## config.mk

```make
export PLATFORM = ihp-sg13g2
export DESIGN_NAME = basic_func_node
export DESIGN_NICKNAME = d
export VERILOG_FILES = /design/src/rtl/maltsev_node_pkg.sv /design/src/rtl/start_edge_det.sv /design/src/rtl/basic_func_node.sv
export SDC_FILE = /design/constraint.sdc
export NUM_CORES = 1
export LEC_CHECK = 0
export ABC_AREA = 1
export BUFFER_PORTS_ARGS = -buffer_cell sg13g2_buf_2
export CORE_MARGIN = 18
export CORE_UTILIZATION = 45
export CTS_CLUSTER_SIZE = 7
export DETAILED_ROUTE_END_ITERATION = 6
export HOLD_SLACK_MARGIN = 0.03
export PLACE_DENSITY = 0.77
export SYNTH_ARGS = -nofsm -noshare
export SYNTH_HDL_FRONTEND = slang
export SYNTH_SLANG_ARGS = --single-unit
```

## constraint.sdc

```tcl
create_clock -name CLK -period 0.8 [get_ports CLK]
set_input_delay 0.16 -clock CLK [delete_from_list [all_inputs] [get_ports CLK]]
set_output_delay 0.16 -clock CLK [all_outputs]
set_load 0.05 [all_outputs]
```

## src/rtl/maltsev_node_pkg.sv

```systemverilog
// Shared constants for the Maltsev computation-tree nodes.
// Latency: n/a (package only).
// Backpressure: n/a (package only).
//
// Holds the basic-function mode codes and the start/ready handshake state
// encoding used by the leaf, composition and recursion nodes.
package maltsev_node_pkg;

    localparam int MODE_ZERO = 0;
    localparam int MODE_SUCC = 1;
    localparam int MODE_PROJ = 2;

    typedef enum logic {
        IDLE = 1'b0,
        BUSY = 1'b1
    } node_state_t;

endpackage

```

## src/rtl/start_edge_det.sv

```systemverilog
// Start-edge detector: turns a level start request into a one-cycle pulse.
// Latency: START is combinational from ST against the registered previous ST.
// Backpressure: none; a held ST yields one pulse, ST must drop for a sampled cycle to re-arm.
//
// Ports:
//   CLK   rising-edge clock
//   RST   synchronous active-high reset; masks START but does not stop st_q sampling
//   ST    level start request
//   START one-cycle pulse on an accepted rising edge of ST
module start_edge_det (
    input  logic CLK,
    input  logic RST,
    input  logic ST,
    output logic START
);

    logic st_q;

    // st_q keeps sampling through reset so an edge seen during RST is
    // consumed and cannot fire on the first cycle after reset releases.
    always_ff @(posedge CLK) begin
        st_q <= ST;
    end

    assign START = ST & ~st_q & ~RST;

endmodule

```

## src/rtl/basic_func_node.sv

```systemverilog
// Maltsev tree leaf: evaluates ZERO, SUCC or PROJ over a captured N-word argument vector.
// Latency: RES/RD update LATENCY edges after the accepted start edge.
// Backpressure: RD low while busy; a new start while busy restarts and discards the old evaluation.
//
// Ports:
//   CLK, RST  clock and synchronous active-high reset
//   ST        start level; each rising edge requests one evaluation
//   IN        NARGS words of WIDTH bits, word i at IN[i*WIDTH +: WIDTH]
//   RD        ready: RES valid and node idle
//   RES       result, held until the next completion
//   OVF       SUCC wrap flag, only present when NODE_OVF_EN is defined
module basic_func_node
    import maltsev_node_pkg::*;
#(
    parameter int WIDTH    = 16,
    parameter int NARGS    = 3,
    parameter int MODE     = 2,
    parameter int PROJ_IDX = 2,
    parameter int LATENCY  = 1
) (
    input  logic                   CLK,
    input  logic                   RST,
    input  logic                   ST,
    input  logic [NARGS*WIDTH-1:0] IN,
    output logic                   RD,
    output logic [WIDTH-1:0]       RES
`ifdef NODE_OVF_EN
    ,
    output logic                   OVF
`endif
);

    localparam int CW = (LATENCY > 1) ? $clog2(LATENCY) : 1;

    if (NARGS < 1) begin : g_chk_nargs
        $fatal(1, "basic_func_node: NARGS must be >= 1");
    end
    if (PROJ_IDX < 0 || PROJ_IDX >= NARGS) begin : g_chk_idx
        $fatal(1, "basic_func_node: PROJ_IDX must be in 0..NARGS-1");
    end
    if (LATENCY < 1) begin : g_chk_lat
        $fatal(1, "basic_func_node: LATENCY must be >= 1");
    end
    if (MODE < 0 || MODE > 2) begin : g_chk_mode
        $fatal(1, "basic_func_node: MODE must be 0, 1 or 2");
    end

    node_state_t      state;
    logic [CW-1:0]    cnt;
    logic [WIDTH-1:0] args_q [NARGS];
    logic             start;
    logic [WIDTH-1:0] sel_w;
    logic [WIDTH-1:0] res_nxt;

    start_edge_det u_start_edge_det (
        .CLK   (CLK),
        .RST   (RST),
        .ST    (ST),
        .START (start)
    );

    // Functions see only the captured arguments, never live IN.
    assign sel_w = args_q[PROJ_IDX];

    always_comb begin
        res_nxt = '0;
        case (MODE)
            MODE_SUCC: res_nxt = sel_w + WIDTH'(1);
            MODE_PROJ: res_nxt = sel_w;
            default:   res_nxt = '0;
        endcase
    end

`ifdef NODE_OVF_EN
    logic ovf_nxt;
    assign ovf_nxt = (MODE == MODE_SUCC) && (&sel_w);
`endif

    always_ff @(posedge CLK) begin
        if (RST) begin
            state <= IDLE;
            cnt   <= '0;
            RD    <= 1'b1;
            RES   <= '0;
`ifdef NODE_OVF_EN
            OVF   <= 1'b0;
`endif
            for (int i = 0; i < NARGS; i++) begin
                args_q[i] <= '0;
            end
        end else begin
            // A finishing evaluation still retires on its completion edge;
            // a start on that same edge then begins as if from IDLE, so RD
            // stays low with no gap.
            if (state == BUSY && cnt == '0) begin
                RES   <= res_nxt;
`ifdef NODE_OVF_EN
                OVF   <= ovf_nxt;
`endif
                RD    <= 1'b1;
                state <= IDLE;
            end else if (state == BUSY) begin
                cnt <= cnt - CW'(1);
            end

            // Start in IDLE, or restart in BUSY: recapture and reload.
            if (start) begin
                for (int i = 0; i < NARGS; i++) begin
                    args_q[i] <= IN[i*WIDTH +: WIDTH];
                end
                cnt   <= CW'(LATENCY - 1);
                RD    <= 1'b0;
                state <= BUSY;
            end
        end
    end

endmodule

```

After elaboration in Yosys (flattened, before gate mapping). Memory sizes are Yosys's and may differ from the RTL's. A register that Yosys moved wholly into a read port is not among the register bits. Index checks and enable logic that the tools add are counted.

Register bits: 4. Memory bits (writable): 48. Input bits: 51. Output and inout bits: 17. Logic and storage cells: 31. Memories: 1.

Memories: args_q (words 3, bits a word 16, read ports 1, clocked after Yosys merged registers in 1, wr ports 3, line basic_func_node.sv:50) `logic [WIDTH-1:0] args_q [NARGS];`.

Add/sub/neg operators: 1. Muxes and demuxes: 12. Bitwise operators: 9. Reductions and logical operators: 4.

Operators with widths (number): two-way mux 16 bit (3); two-way mux 1 bit (9); inverter 1 bit (4); OR 1 bit (3); AND 1 bit (2); AND reduction 2 bit (1); nonzero test 2 bit (1); OR reduction 2 bit (1); logical AND 1 bit (1); subtractor 1 bit, second input constant (1).

Longest topological paths before layout. Gate-level depths: netlist (run 1).

Depth after elaboration: 7. Mapped depth: 6. Mapped depth without buffers: 5.

Hierarchy. A second synthesis (run 1) with hierarchy kept.

Cells, all modules: 187. Area, all modules: 2972.0 um^2.

Modules (own cells, without submodules): basic_func_node (times used 1, cells an instance 183, area each 2892.2 um^2); start_edge_det (times used 1, cells an instance 4, area each 79.8 um^2).

Worst setup path before layout (run 1). No wires, ideal clock.

Kind: register to register. Start: register state. End: register RES[0], read port of args_q. Library setup time: 0.118 ns. Arrival: 0.586 ns. Path slack: 0.096 ns. Cell stages (with the launch flop): 6. Path buffers: 1. Period minus slack after synthesis: 0.704 ns. Path through: dfrbpq_1 -> inv_4 -> nor2_2 -> buf_8 -> nand2b_1 -> nor2b_1.

Word-level cells in the longest chain between the ends: 1.

Ends and longest elaborated chain: start: declaration (line basic_func_node.sv:48) `node_state_t state;`; start signal: assignment (line basic_func_node.sv:81) `state <= IDLE;`; start signal: assignment (line basic_func_node.sv:101) `state <= IDLE;`; start signal: assignment (line basic_func_node.sv:113) `state <= BUSY;`; logical AND 1 bit (line basic_func_node.sv:95) `if (state == BUSY && cnt == '0) begin`; end: declaration (line basic_func_node.sv:26) `output logic [WIDTH-1:0] RES`.

Every way passes these cells. A chain may end at the register's enable or synchronous reset.

Worst setup path in the final report (run 1).
Start: register cnt. End: register RES[12], read port of args_q.

Word-level cells in the longest chain between the ends: 2.

Ends and longest elaborated chain: start: declaration (line basic_func_node.sv:49) `logic [CW-1:0] cnt;`; start signal: assignment (line basic_func_node.sv:103) `cnt <= cnt - CW'(1);`; start signal: assignment (line basic_func_node.sv:111) `cnt <= CW'(LATENCY - 1);`; inverter 1 bit (line basic_func_node.sv:95); logical AND 1 bit (line basic_func_node.sv:95).

Every way passes these cells.

==> flow_metrics.py, run 1 <==
metrics = {
    "status": {
        "outcome": "finished clean",
    },
    "cts": {
        "cts.sink_count": 36,
        "cts_tree": "done",
        "clkLatencyLatePin_ns": 0.22,
        "root_buffer": "buf_4",
        "htree_levels": 3,
        "clockBufferDepth": 2,
        "cts_inserted_buffers": 9,
        "worst_setup_hold_path_clk_slew_ns": 0.04,
    },
    "timing": {
        "rsz0062_at_grt": "false",
        "layout_min_cycle_time_ns": 0.741,
        "final.period_utilization_pct": 92.6,
        "final_hold_viol_count": 0,
        "number_of_max_fanout_violations_in_the_final_report": 0,
        "final-setup-viol-count": 0,
        "slew_viol_final": 0,
        "fin_worst_skew_ns": 0.00266,
        "setup_total_negative_slack_ns": 0,
        "slew_headroom_pct": 93.8,
        "timing_worst_slew_pin_value_ns": 0.156,
        "timing.fmax_mhz": 1350,
    },
    "floorplan": {
        "core_area_um2": 6520,
        "floorplan.io_pins": 68,
        "die_height_um": 119,
        "core.rowCount": 21,
        "fp.dieArea_um2": 14100,
        "floorplan.initialDensity_pct": 47.2,
        "floorplan.die.width_um": 119,
        "well_tap_count": 0,
    },
    "final_layout": {
        "leading_cell_types_in_the_layout_fill_and_taps_excluded": "50 x nand2_1, 42 x buf_2, 36 x tiehi",
        "antenna_diodes": 0,
        "post_route_cells_drive_above_1_share_pct": 22.7,
        "finalNonFillerCells": 282,
        "nets": 331,
        "most_common_cell_after_layout_fill_and_taps_aside": "nand2_1",
        "flow.area_growth_from_synthesis_pct": 25.6,
        "fin_area_um2": 3860,
    },
    "route": {
        "dr_wl_metal4_um": 69,
        "totalWireLength_um": 4950,
        "routed_wire_length_per_instance_um": 17.6,
        "wirelength_metal2_um": 2700,
        "via_count": 1305,
        "postRouteAntennaNets": 0,
        "detailedRoute.firstPassIterationCount": 4,
        "dr.first_iter.drc_count": 74,
        "drc_errors": 0,
        "detail_route.vias_per_cell": 4.63,
        "routed-wl-metal3_um": 2180,
    },
    "grt": {
        "number_of_antenna_violations_at_the_first_check_in_global_routing": 0,
        "grt_usage_pct": 5.32,
        "grt_start_max_net_pins": 9,
        "busiest_layer": "Metal2",
        "grtUsagemetal4_pct": 0,
        "globalRouteOverflowTotal": 0,
        "grt_first_pass_wirelength_um": 7840,
        "metal2_resource_use_gr_pct": 14.1,
        "number_of_global_route_vias_before_repair": 1318,
        "globalRoutemetal3Util_pct": 7.96,
    },
    "power": {
        "ir_drop_worst_case_vdd_uv": 6400,
        "pwr_density_cell_nw_per_um2": 967,
        "overall_power_after_layout_mw": 3.73,
        "p_leak_nw": 183,
    },
    "hold_path": {
        "holdCritPathClass": "in2reg",
    },
    "place": {
        "gp_routability_congestion": 0.485,
        "numPortBuffers": 35,
        "hpwl_um": 3810,
        "dp_cells": 268,
        "placement.cell_area_um2": 3680,
    },
    "logic_synthesis": {
        "synth.top_cell.area_share_pct": 57.4,
        "synthDistinctLibCells": 19,
        "yosysWarningCount": 1,
        "synth.cell_area_um2": 3070,
        "post_synthesis_area_per_instance_um2": 16.3,
        "syn_inst": 189,
        "ys_ff_latch": 36,
        "synth.top_cells.by_area": "dfrbpq_1 57%, nand2_1 12%, nand3_1 9.4%, nor2b_1 4.7%, nand2b_1 4.4%",
        "seq_area_frac_synth_pct": 57.4,
        "synth_area_leader_cell": "dfrbpq_1",
    },
    "job": {
        "cap_viol_max_count": 0,
    },
    "setup_path": {
        "cp-end-kind": "flip-flop",
        "timing.setup.critical_path_class": "reg2reg",
        "crit_fanout": 8,
        "crit_arrival_ns": 0.84,
        "cp-start-kind": "flip-flop",
        "data_required_time_of_the_critical_path_ns": 0.89,
    },
}
==> registers in the layout (all words and copies together) (netlist names) <==
signal,count
cnt,1
u_start_edge_det.st_q,1
RD,1
state,1
RES,16
args_q,16
==> critical path, cell delays in order (launching register included) <==
cell,delay [ns]
dfrbpq_1,0.21
inv_1,0.05
nand2_2,0.06
buf_2,0.13
nand2_1,0.05
nand2_1,0.05
nor2b_1,0.08
==> metal layers <==
layer | vias to the layer above | share of wire [%]
Metal4 | 0 | 1.4
Metal1 | 761 | -
Metal2 | 532 | 55
Metal3 | 12 | 44
Metal5 | - | 0
==> synthesized netlist by cell type (all sizes together) <==
library cell and instances:
tiehi 1, a22oi 1, nand3 32, dfrbpq 36
nand2b 16, nor2b 16, inv 21, nor2 3
buf 9, nor3 1, nand2 52, a21oi 1
==> where the power goes <==
| group | switching (mW) | total, mW | internal [mW] |
|---|---|---|---|
| sequential | 0.0255 | 2.55 | 2.53 |
| clock | 0.417 | 0.844 | 0.427 |
| combinational | 0.199 | 0.335 | 0.136 |
| total | 0.642 | 3.73 | 3.09 |
==> area by class of cell <==
type | count | area [um^2]
Inverter | 21 | 127
Tie cell | 36 | 261
Clock inverter | 4 | 21.8
Fill cell | 374 | 2660
Multi-Input combinational cell | 122 | 1030
Timing Repair Buffer | 54 | 524
Sequential cell | 36 | 1770
Clock buffer | 9 | 131
==> logic make-up after synthesis <==
family          after synthesis  share of synthesized area (%)
simple gates                120                           32.8
compound gates                2                          0.648
buf+inv                      30                           8.91
flops                        36                           57.4
other cells                   1                          0.236
==> path summary, 6_finish.rpt <==
| check | slack [ns] | endpoint | cells past startpoint | start |
|---|---|---|---|---|
| min | 0.09 | cnt | 2 | RST |
| max reg2reg | 0.06 | RES[12] | 6 | cnt |
| min reg2reg | 0.30 | args_q[2][0] | 2 | args_q[2][0] |
| max | 0.06 | RES[12] | 6 | cnt |
==> stage by stage <==
step | worst slack [ns] | hold slack [ns] | util [%]
6_report | 0.0591 | 0.0906 | 59.2
5_1_grt | 0.00181 | 0.0674 | 59.2
4_1_cts | 0.0430 | 0.0499 | 58.8
3_5_place_dp | -0.0196 | 0.285 | 56.5
3_3_place_gp | 0.00572 | 0.284 | 56.5
2_1_floorplan | 0.0963 | 0.192 | -
==> what timing repair did <==
| item | in CTS | in global routing |
|---|---|---|
| gates resized for setup | 0 | 3 |
| hold endpoints to repair | 0 | 1 |
| setup buffers | 0 | 0 |
| endpoints found under the setup margin | 0 | 8 |
| hold buffers | 0 | 1 |
Power figures use the tool's default switching activity.
==> run 2: changes to the inputs <==
==> constraint.sdc (replaced) <==
create_clock -name CLK -period 0.8 [get_ports CLK]
set_input_delay 0 -clock CLK [delete_from_list [all_inputs] [get_ports CLK]]
set_output_delay 0 -clock CLK [all_outputs]
set_load 0.05 [all_outputs]
==> run 2 against run 1 <==
Worst setup slack lost 0.011 ns. Sequential cell count is the same. Wire length grew 3.2%. Sequential share of layout area shrank 3.5 points. Register-to-register slack is essentially flat. Critical endpoint is now args_q[2][5]. Hold slack gained 0.010 ns. Clock skew is essentially flat. Core utilization grew 4.8 points. Cell count grew 8.5%.
==> flow_metrics.py, run 2 (same netlist as run 1, synthesis figures left out) <==
metrics = {
    "timing": {
        "final.period_utilization_pct": 94.0,
        "final_hold_viol_count": 0,
        "timing.fmax_mhz": 1330,
        "setup_total_negative_slack_ns": 0,
        "fin_worst_skew_ns": 0.00304,
        "slew_headroom_pct": 95.1,
        "final-setup-viol-count": 0,
        "layout_min_cycle_time_ns": 0.752,
        "whs_ns": 0.101,
        "number_of_max_fanout_violations_in_the_final_report": 0,
        "timing_worst_slew_pin_value_ns": 0.123,
        "slew_viol_final": 0,
    },
    "route": {
        "routed_wire_length_per_instance_um": 16.7,
        "detailedRoute.firstPassIterationCount": 4,
        "dr.first_iter.drc_count": 42,
        "drc_errors": 0,
        "totalWireLength_um": 5110,
        "detail_route.vias_per_cell": 4.50,
        "postRouteAntennaNets": 0,
        "via_count": 1378,
    },
    "power": {
        "power.share.switching_pct": 17.1,
        "ir_drop_worst_case_vdd_uv": 4160,
        "cellInternalPower_mw": 3.14,
        "switchingPower_uw": 645,
        "p_seq_share_pct": 67.5,
        "clock_power_share_pct": 22.2,
        "p_leak_nw": 168,
        "pwr_density_cell_nw_per_um2": 906,
        "p_comb_share_pct": 10.3,
    },
    "hold_path": {
        "holdCritPathClass": "in2reg",
        "worst_hold_path.num_cells": 4,
    },
    "grt": {
        "globalRouteOverflowTotal": 0,
        "grt_usage_pct": 5.42,
        "busiest_layer": "Metal2",
        "grtUsagemetal4_pct": 0,
        "globalRoutemetal3Util_pct": 7.78,
        "grt_start_max_net_pins": 9,
        "number_of_global_route_vias_before_repair": 1415,
        "number_of_antenna_violations_at_the_first_check_in_global_routing": 0,
        "grt_first_pass_wirelength_um": 8320,
        "metal2_resource_use_gr_pct": 14.8,
    },
    "setup_path": {
        "crit_fanout": 8,
        "crit_chain": "dlygate4sd3_1 -> buf_2 -> inv_4 -> buf_8 -> buf_2 -> nand3_1 -> nand2_1",
        "crit_arrival_ns": 0.86,
        "r2r-start": "state",
        "r2r_slack_ns": 0.07,
        "timing.reg2reg.worst_path_depth": 5,
        "endpoint": "args_q[2][5]",
        "timing.critical_path.mode_cell": "buf_2",
        "crit_start": "RST",
        "worst_path_max_delay_cell": "dlygate4sd3_1",
        "cp-start-kind": "primary input",
        "cp-end-kind": "flip-flop",
        "reg2reg_to": "RES[1]",
        "data_required_time_of_the_critical_path_ns": 0.91,
        "timing.critical_path.slowest_cell_delay_ns": 0.37,
        "timing.setup.critical_path_class": "in2reg",
    },
    "final_layout": {
        "most_common_cell_after_layout_fill_and_taps_aside": "nand2_1",
        "leading_cell_types_in_the_layout_fill_and_taps_excluded": "50 x nand2_1, 42 x buf_2, 36 x dfrbpq_1, 36 x tiehi, 32 x nand3_1",
        "flow.area_growth_from_synthesis_pct": 35.8,
        "fin_area_um2": 4170,
        "nets": 355,
        "layout.filler_cells": 351,
        "post_route_cells_drive_above_1_share_pct": 20.3,
        "antenna_diodes": 0,
        "reg_top3": "RES x16, args_q x16",
    },
    "place": {
        "hpwl_um": 3720,
        "numPortBuffers": 35,
        "placement.cell_area_um2": 3660,
        "gp_routability_congestion": 0.485,
    },
    "status": {
        "outcome": "finished clean",
    },
    "cts": {
        "htree_levels": 3,
        "cts_tree": "done",
        "clkLatencyLatePin_ns": 0.22,
        "cts.sink_count": 36,
        "clockBufferDepth": 2,
        "worst_setup_hold_path_clk_slew_ns": 0.04,
        "cts_inserted_buffers": 9,
        "root_buffer": "buf_4",
    },
    "job": {
        "cap_viol_max_count": 0,
    },
    "floorplan": {
        "floorplan.io_pins": 68,
        "core.rowCount": 21,
        "core_area_um2": 6520,
        "floorplan.initialDensity_pct": 47.2,
        "floorplan.die.width_um": 119,
        "well_tap_count": 0,
        "die_height_um": 119,
        "fp.dieArea_um2": 14100,
    },
}
-- run 2: cell types whose count changed in the layout (fill, tap and decap cells not counted), sizes merged --
cell / change
dlygate4sd3: +17
buf: +7
-- run 2: stage by stage --
| step | utilization [%] | worst slack [ns] | power [mW] | cells |
|---|---|---|---|---|
| 2_1_floorplan | - | 0.0963 | 2.81 | 224 |
| 3_3_place_gp | 56.2 | 0.0721 | 2.90 | 269 |
| 3_5_place_dp | 56.2 | 0.0582 | 2.91 | 269 |
| 4_1_cts | 63.1 | 0.00466 | 3.79 | 300 |
| 5_1_grt | 64.0 | -0.00697 | 3.92 | 306 |
| 6_report | 64.0 | 0.0481 | 3.78 | 306 |
-- run 2: critical path, delay by kind of cell --
family | cells | cell delay [ns]
buf+inv | 5 | 0.72
simple gates | 2 | 0.14
-- run 2: worst min-delay path by stage --
stage / start / end / slack, ns
2_1_floorplan: ST / u_start_edge_det.st_q / 0.03
6_report: ST / args_q[2][15] / 0.10
3_3_place_gp: ST / u_start_edge_det.st_q / 0.12
5_1_grt: ST / args_q[2][1] / 0.10
4_1_cts: ST / args_q[2][15] / 0.06
3_5_place_dp: ST / u_start_edge_det.st_q / 0.13
-- run 2: power by group through the flow --
stage                     Clock (mW)  Combinational (mW)  Sequential, mW
after floorplan                    0               0.165            2.64
after global placement             0               0.319            2.58
final                          0.838               0.390            2.55
after detailed placement           0               0.324            2.58
after CTS                      0.861               0.378            2.55
after global routing           0.937               0.429            2.56
-- run 2: area by class of cell --
cell class | count | area (um^2) | area share [%]
clock buffer | 9 | 131 | 3.13
timing repair buffer | 78 | 836 | 20.0
tie | 36 | 261 | 6.26
sequential | 36 | 1760 | 42.3
inverter | 21 | 131 | 3.13
multi-input combinational | 122 | 1030 | 24.7
clock inverter | 4 | 21.8 | 0.522
-- run 2: routing by layer --
layer   share of wire (%)  wire (um)  vias to the layer above
Metal1                  -          -                      806
Metal4               0.37         19                        0
Metal2                 58       2980                      568
Metal5                  0          0                        -
Metal3                 41       2110                        4
-- run 2: timing repair --
item | 4_1_cts | 5_1_grt
setup buffers | 0 | 7
resized for setup | 0 | 5
endpoints found under the hold margin | 20 | 0
endpoints found under the setup margin | 0 | 16
hold buffers | 18 | 0
==> run 3: changes to the inputs <==
--- a/config.mk
+++ b/config.mk
@@ -7,6 +7,7 @@
 export LEC_CHECK = 0
 export ABC_AREA = 1
 export BUFFER_PORTS_ARGS = -buffer_cell sg13g2_buf_2
+export CORE_ASPECT_RATIO = 1.25
 export CORE_MARGIN = 18
 export CORE_UTILIZATION = 45
 export CTS_CLUSTER_SIZE = 7
==> run 3 against run 2 <==
Total power barely moved. Sequential share of layout area about the same. Critical endpoint is now args_q[2][2]. Clock skew barely moved.
==> flow_metrics.py, run 3 (same netlist as run 1, synthesis figures left out) <==
metrics = {
    "setup_path": {
        "reg2reg_to": "args_q[2][2]",
        "endpoint": "args_q[2][2]",
        "r2r_slack_ns": 0.06,
        "crit_arrival_ns": 0.85,
        "r2r-start": "u_start_edge_det.st_q",
        "path_delay_family": "buffers and inverters",
        "timing.critical_path.depth": 6,
        "cp-start-kind": "primary input",
        "worst_path_max_delay_cell": "dlygate4sd3_1",
        "data_required_time_of_the_critical_path_ns": 0.90,
        "worstPathBufferInverterCount": 3,
        "crit_chain": "buf_2 -> dlygate4sd3_1 -> nand2_2 -> buf_1 -> nand3_1 -> nand2_1",
        "cp-end-kind": "flip-flop",
        "crit_start": "ST",
        "timing.reg2reg.worst_path_depth": 5,
        "timing.setup.critical_path_class": "in2reg",
        "timing.critical_path.slowest_cell_delay_ns": 0.40,
        "crit_fanout": 7,
    },
    "power": {
        "p_comb_share_pct": 10.4,
        "cellInternalPower_mw": 3.14,
        "pwr_density_cell_nw_per_um2": 907,
        "p_seq_share_pct": 67.5,
        "p_leak_nw": 182,
        "switchingPower_uw": 645,
        "clock_power_share_pct": 22.1,
        "overall_power_after_layout_mw": 3.78,
        "power.share.switching_pct": 17.1,
        "ir_drop_worst_case_vdd_uv": 7840,
    },
    "timing": {
        "layout_min_cycle_time_ns": 0.754,
        "final-setup-viol-count": 0,
        "fin_worst_skew_ns": 0.00293,
        "final.period_utilization_pct": 94.2,
        "timing.fmax_mhz": 1330,
        "slew_headroom_pct": 94.4,
        "number_of_max_fanout_violations_in_the_final_report": 0,
        "final_hold_viol_count": 0,
        "rsz0062_at_grt": "false",
        "worst_slack_ns": 0.0460,
        "setup_total_negative_slack_ns": 0,
        "slew_viol_final": 0,
        "timing_worst_slew_pin_value_ns": 0.140,
    },
    "route": {
        "drc_errors": 0,
        "routed-wl-metal3_um": 2070,
        "detailedRoute.firstPassIterationCount": 4,
        "totalWireLength_um": 5230,
        "wirelength_metal2_um": 3110,
        "routed_wire_length_per_instance_um": 17.2,
        "via_count": 1402,
        "postRouteAntennaNets": 0,
        "detail_route.vias_per_cell": 4.61,
        "dr_wl_metal4_um": 50,
        "dr.first_iter.drc_count": 92,
    },
    "place": {
        "placement.cell_area_um2": 3700,
        "gp_routability_congestion": 0.474,
        "numPortBuffers": 35,
        "hpwl_um": 3650,
        "dp_cells": 270,
        "dp_worst_setup_slack_ns": 0.0484,
    },
    "final_layout": {
        "leading_cell_types_in_the_layout_fill_and_taps_excluded": "50 x nand2_1, 38 x buf_2, 36 x dfrbpq_1, 36 x tiehi, 32 x nand3_1",
        "finalNonFillerCells": 304,
        "post_route_cells_drive_above_1_share_pct": 19.7,
        "nets": 353,
        "fin_area_um2": 4170,
        "antenna_diodes": 0,
        "reg_top3": "RES x16, args_q x16",
        "flow.area_growth_from_synthesis_pct": 35.7,
        "most_common_cell_after_layout_fill_and_taps_aside": "nand2_1",
    },
    "floorplan": {
        "floorplan.io_pins": 68,
        "well_tap_count": 0,
        "floorplan.die.width_um": 110,
        "die_height_um": 128,
        "core_area_um2": 6660,
        "floorplan.initialDensity_pct": 46.1,
        "fp.dieArea_um2": 14100,
        "core.rowCount": 24,
    },
    "cts": {
        "cts_tree": "done",
        "clkLatencyLatePin_ns": 0.22,
        "root_buffer": "buf_4",
        "cts.sink_count": 36,
        "cts_inserted_buffers": 9,
        "worst_setup_hold_path_clk_slew_ns": 0.04,
        "clockBufferDepth": 2,
        "htree_levels": 3,
    },
    "grt": {
        "grt_first_pass_wirelength_um": 8440,
        "number_of_global_route_vias_before_repair": 1435,
        "number_of_antenna_violations_at_the_first_check_in_global_routing": 0,
        "grt_start_max_net_pins": 9,
        "grt_usage_pct": 5.52,
        "globalRouteOverflowTotal": 0,
    },
    "job": {
        "cap_viol_max_count": 0,
    },
    "hold_path": {
        "worst_hold_path.num_cells": 4,
        "holdCritPathClass": "in2reg",
    },
    "status": {
        "outcome": "finished clean",
    },
}
==> run 3: cell types whose count changed in the layout (fill, tap and decap cells not counted), sizes merged <==
| cell | change |
|---|---|
| buf | -2 |
==> run 3: how the worst min path moves through the flow <==
| stage | slack (ns) | endpoint | start |
|---|---|---|---|
| global placement | 0.12 | u_start_edge_det.st_q | ST |
| CTS | 0.04 | args_q[2][7] | ST |
| detailed placement | 0.13 | u_start_edge_det.st_q | ST |
| global route | 0.04 | args_q[2][1] | RST |
| floorplan | 0.03 | u_start_edge_det.st_q | ST |
| finish | 0.05 | args_q[2][1] | RST |
==> run 3: what timing repair did <==
item                                    4_1_cts  5_1_grt
hold buffers                                 18        0
endpoints found under the setup margin        0       11
gates resized for setup                       0        2
hold endpoints to repair                     20        0
setup buffers                                 0        3
==> run 3: per-stage QoR <==
| stage | hold WS, ns | utilization [%] |
|---|---|---|
| 5_1_grt | 0.0447 | 62.6 |
| 2_1_floorplan | 0.0322 | - |
| 3_5_place_dp | 0.128 | 55.5 |
| 4_1_cts | 0.0383 | 62.2 |
| 6_report | 0.0506 | 62.6 |
| 3_3_place_gp | 0.122 | 55.5 |
==> run 3: layer usage <==
metal | GRT usage (%) | share of wire (%) | vias to the layer above
Metal1 | - | - | 802
Metal2 | 15.5 | 60 | 582
Metal3 | 7.84 | 39 | 18
Metal4 | 0 | 0.96 | 0
Metal5 | 0 | 0 | -
==> run 3: layout make-up <==
type                       instances  area, um^2
multi-input combinational        122        1030
tie                               36         261
clock buffer                       9         131
clock inverter                     4        21.8
sequential                        36        1760
inverter                          21         127
timing repair buffer              76         838
fill                             355        2490
==> run 3: worst reg2reg max path: cells and delay by family (launching register included) <==
kind	cells	stage delay [ns]
buffers and inverters	2	0.17
and+or+nand+nor	3	0.25
DFF	1	0.20
==> run 3: power by group through the flow <==
stage / clock (mW) / combinational [mW] / sequential (mW)
floorplan: 0 / 0.165 / 2.64
global placement: 0 / 0.325 / 2.58
detailed placement: 0 / 0.331 / 2.58
CTS: 0.864 / 0.387 / 2.55
global route: 0.945 / 0.429 / 2.56
finish: 0.837 / 0.392 / 2.55
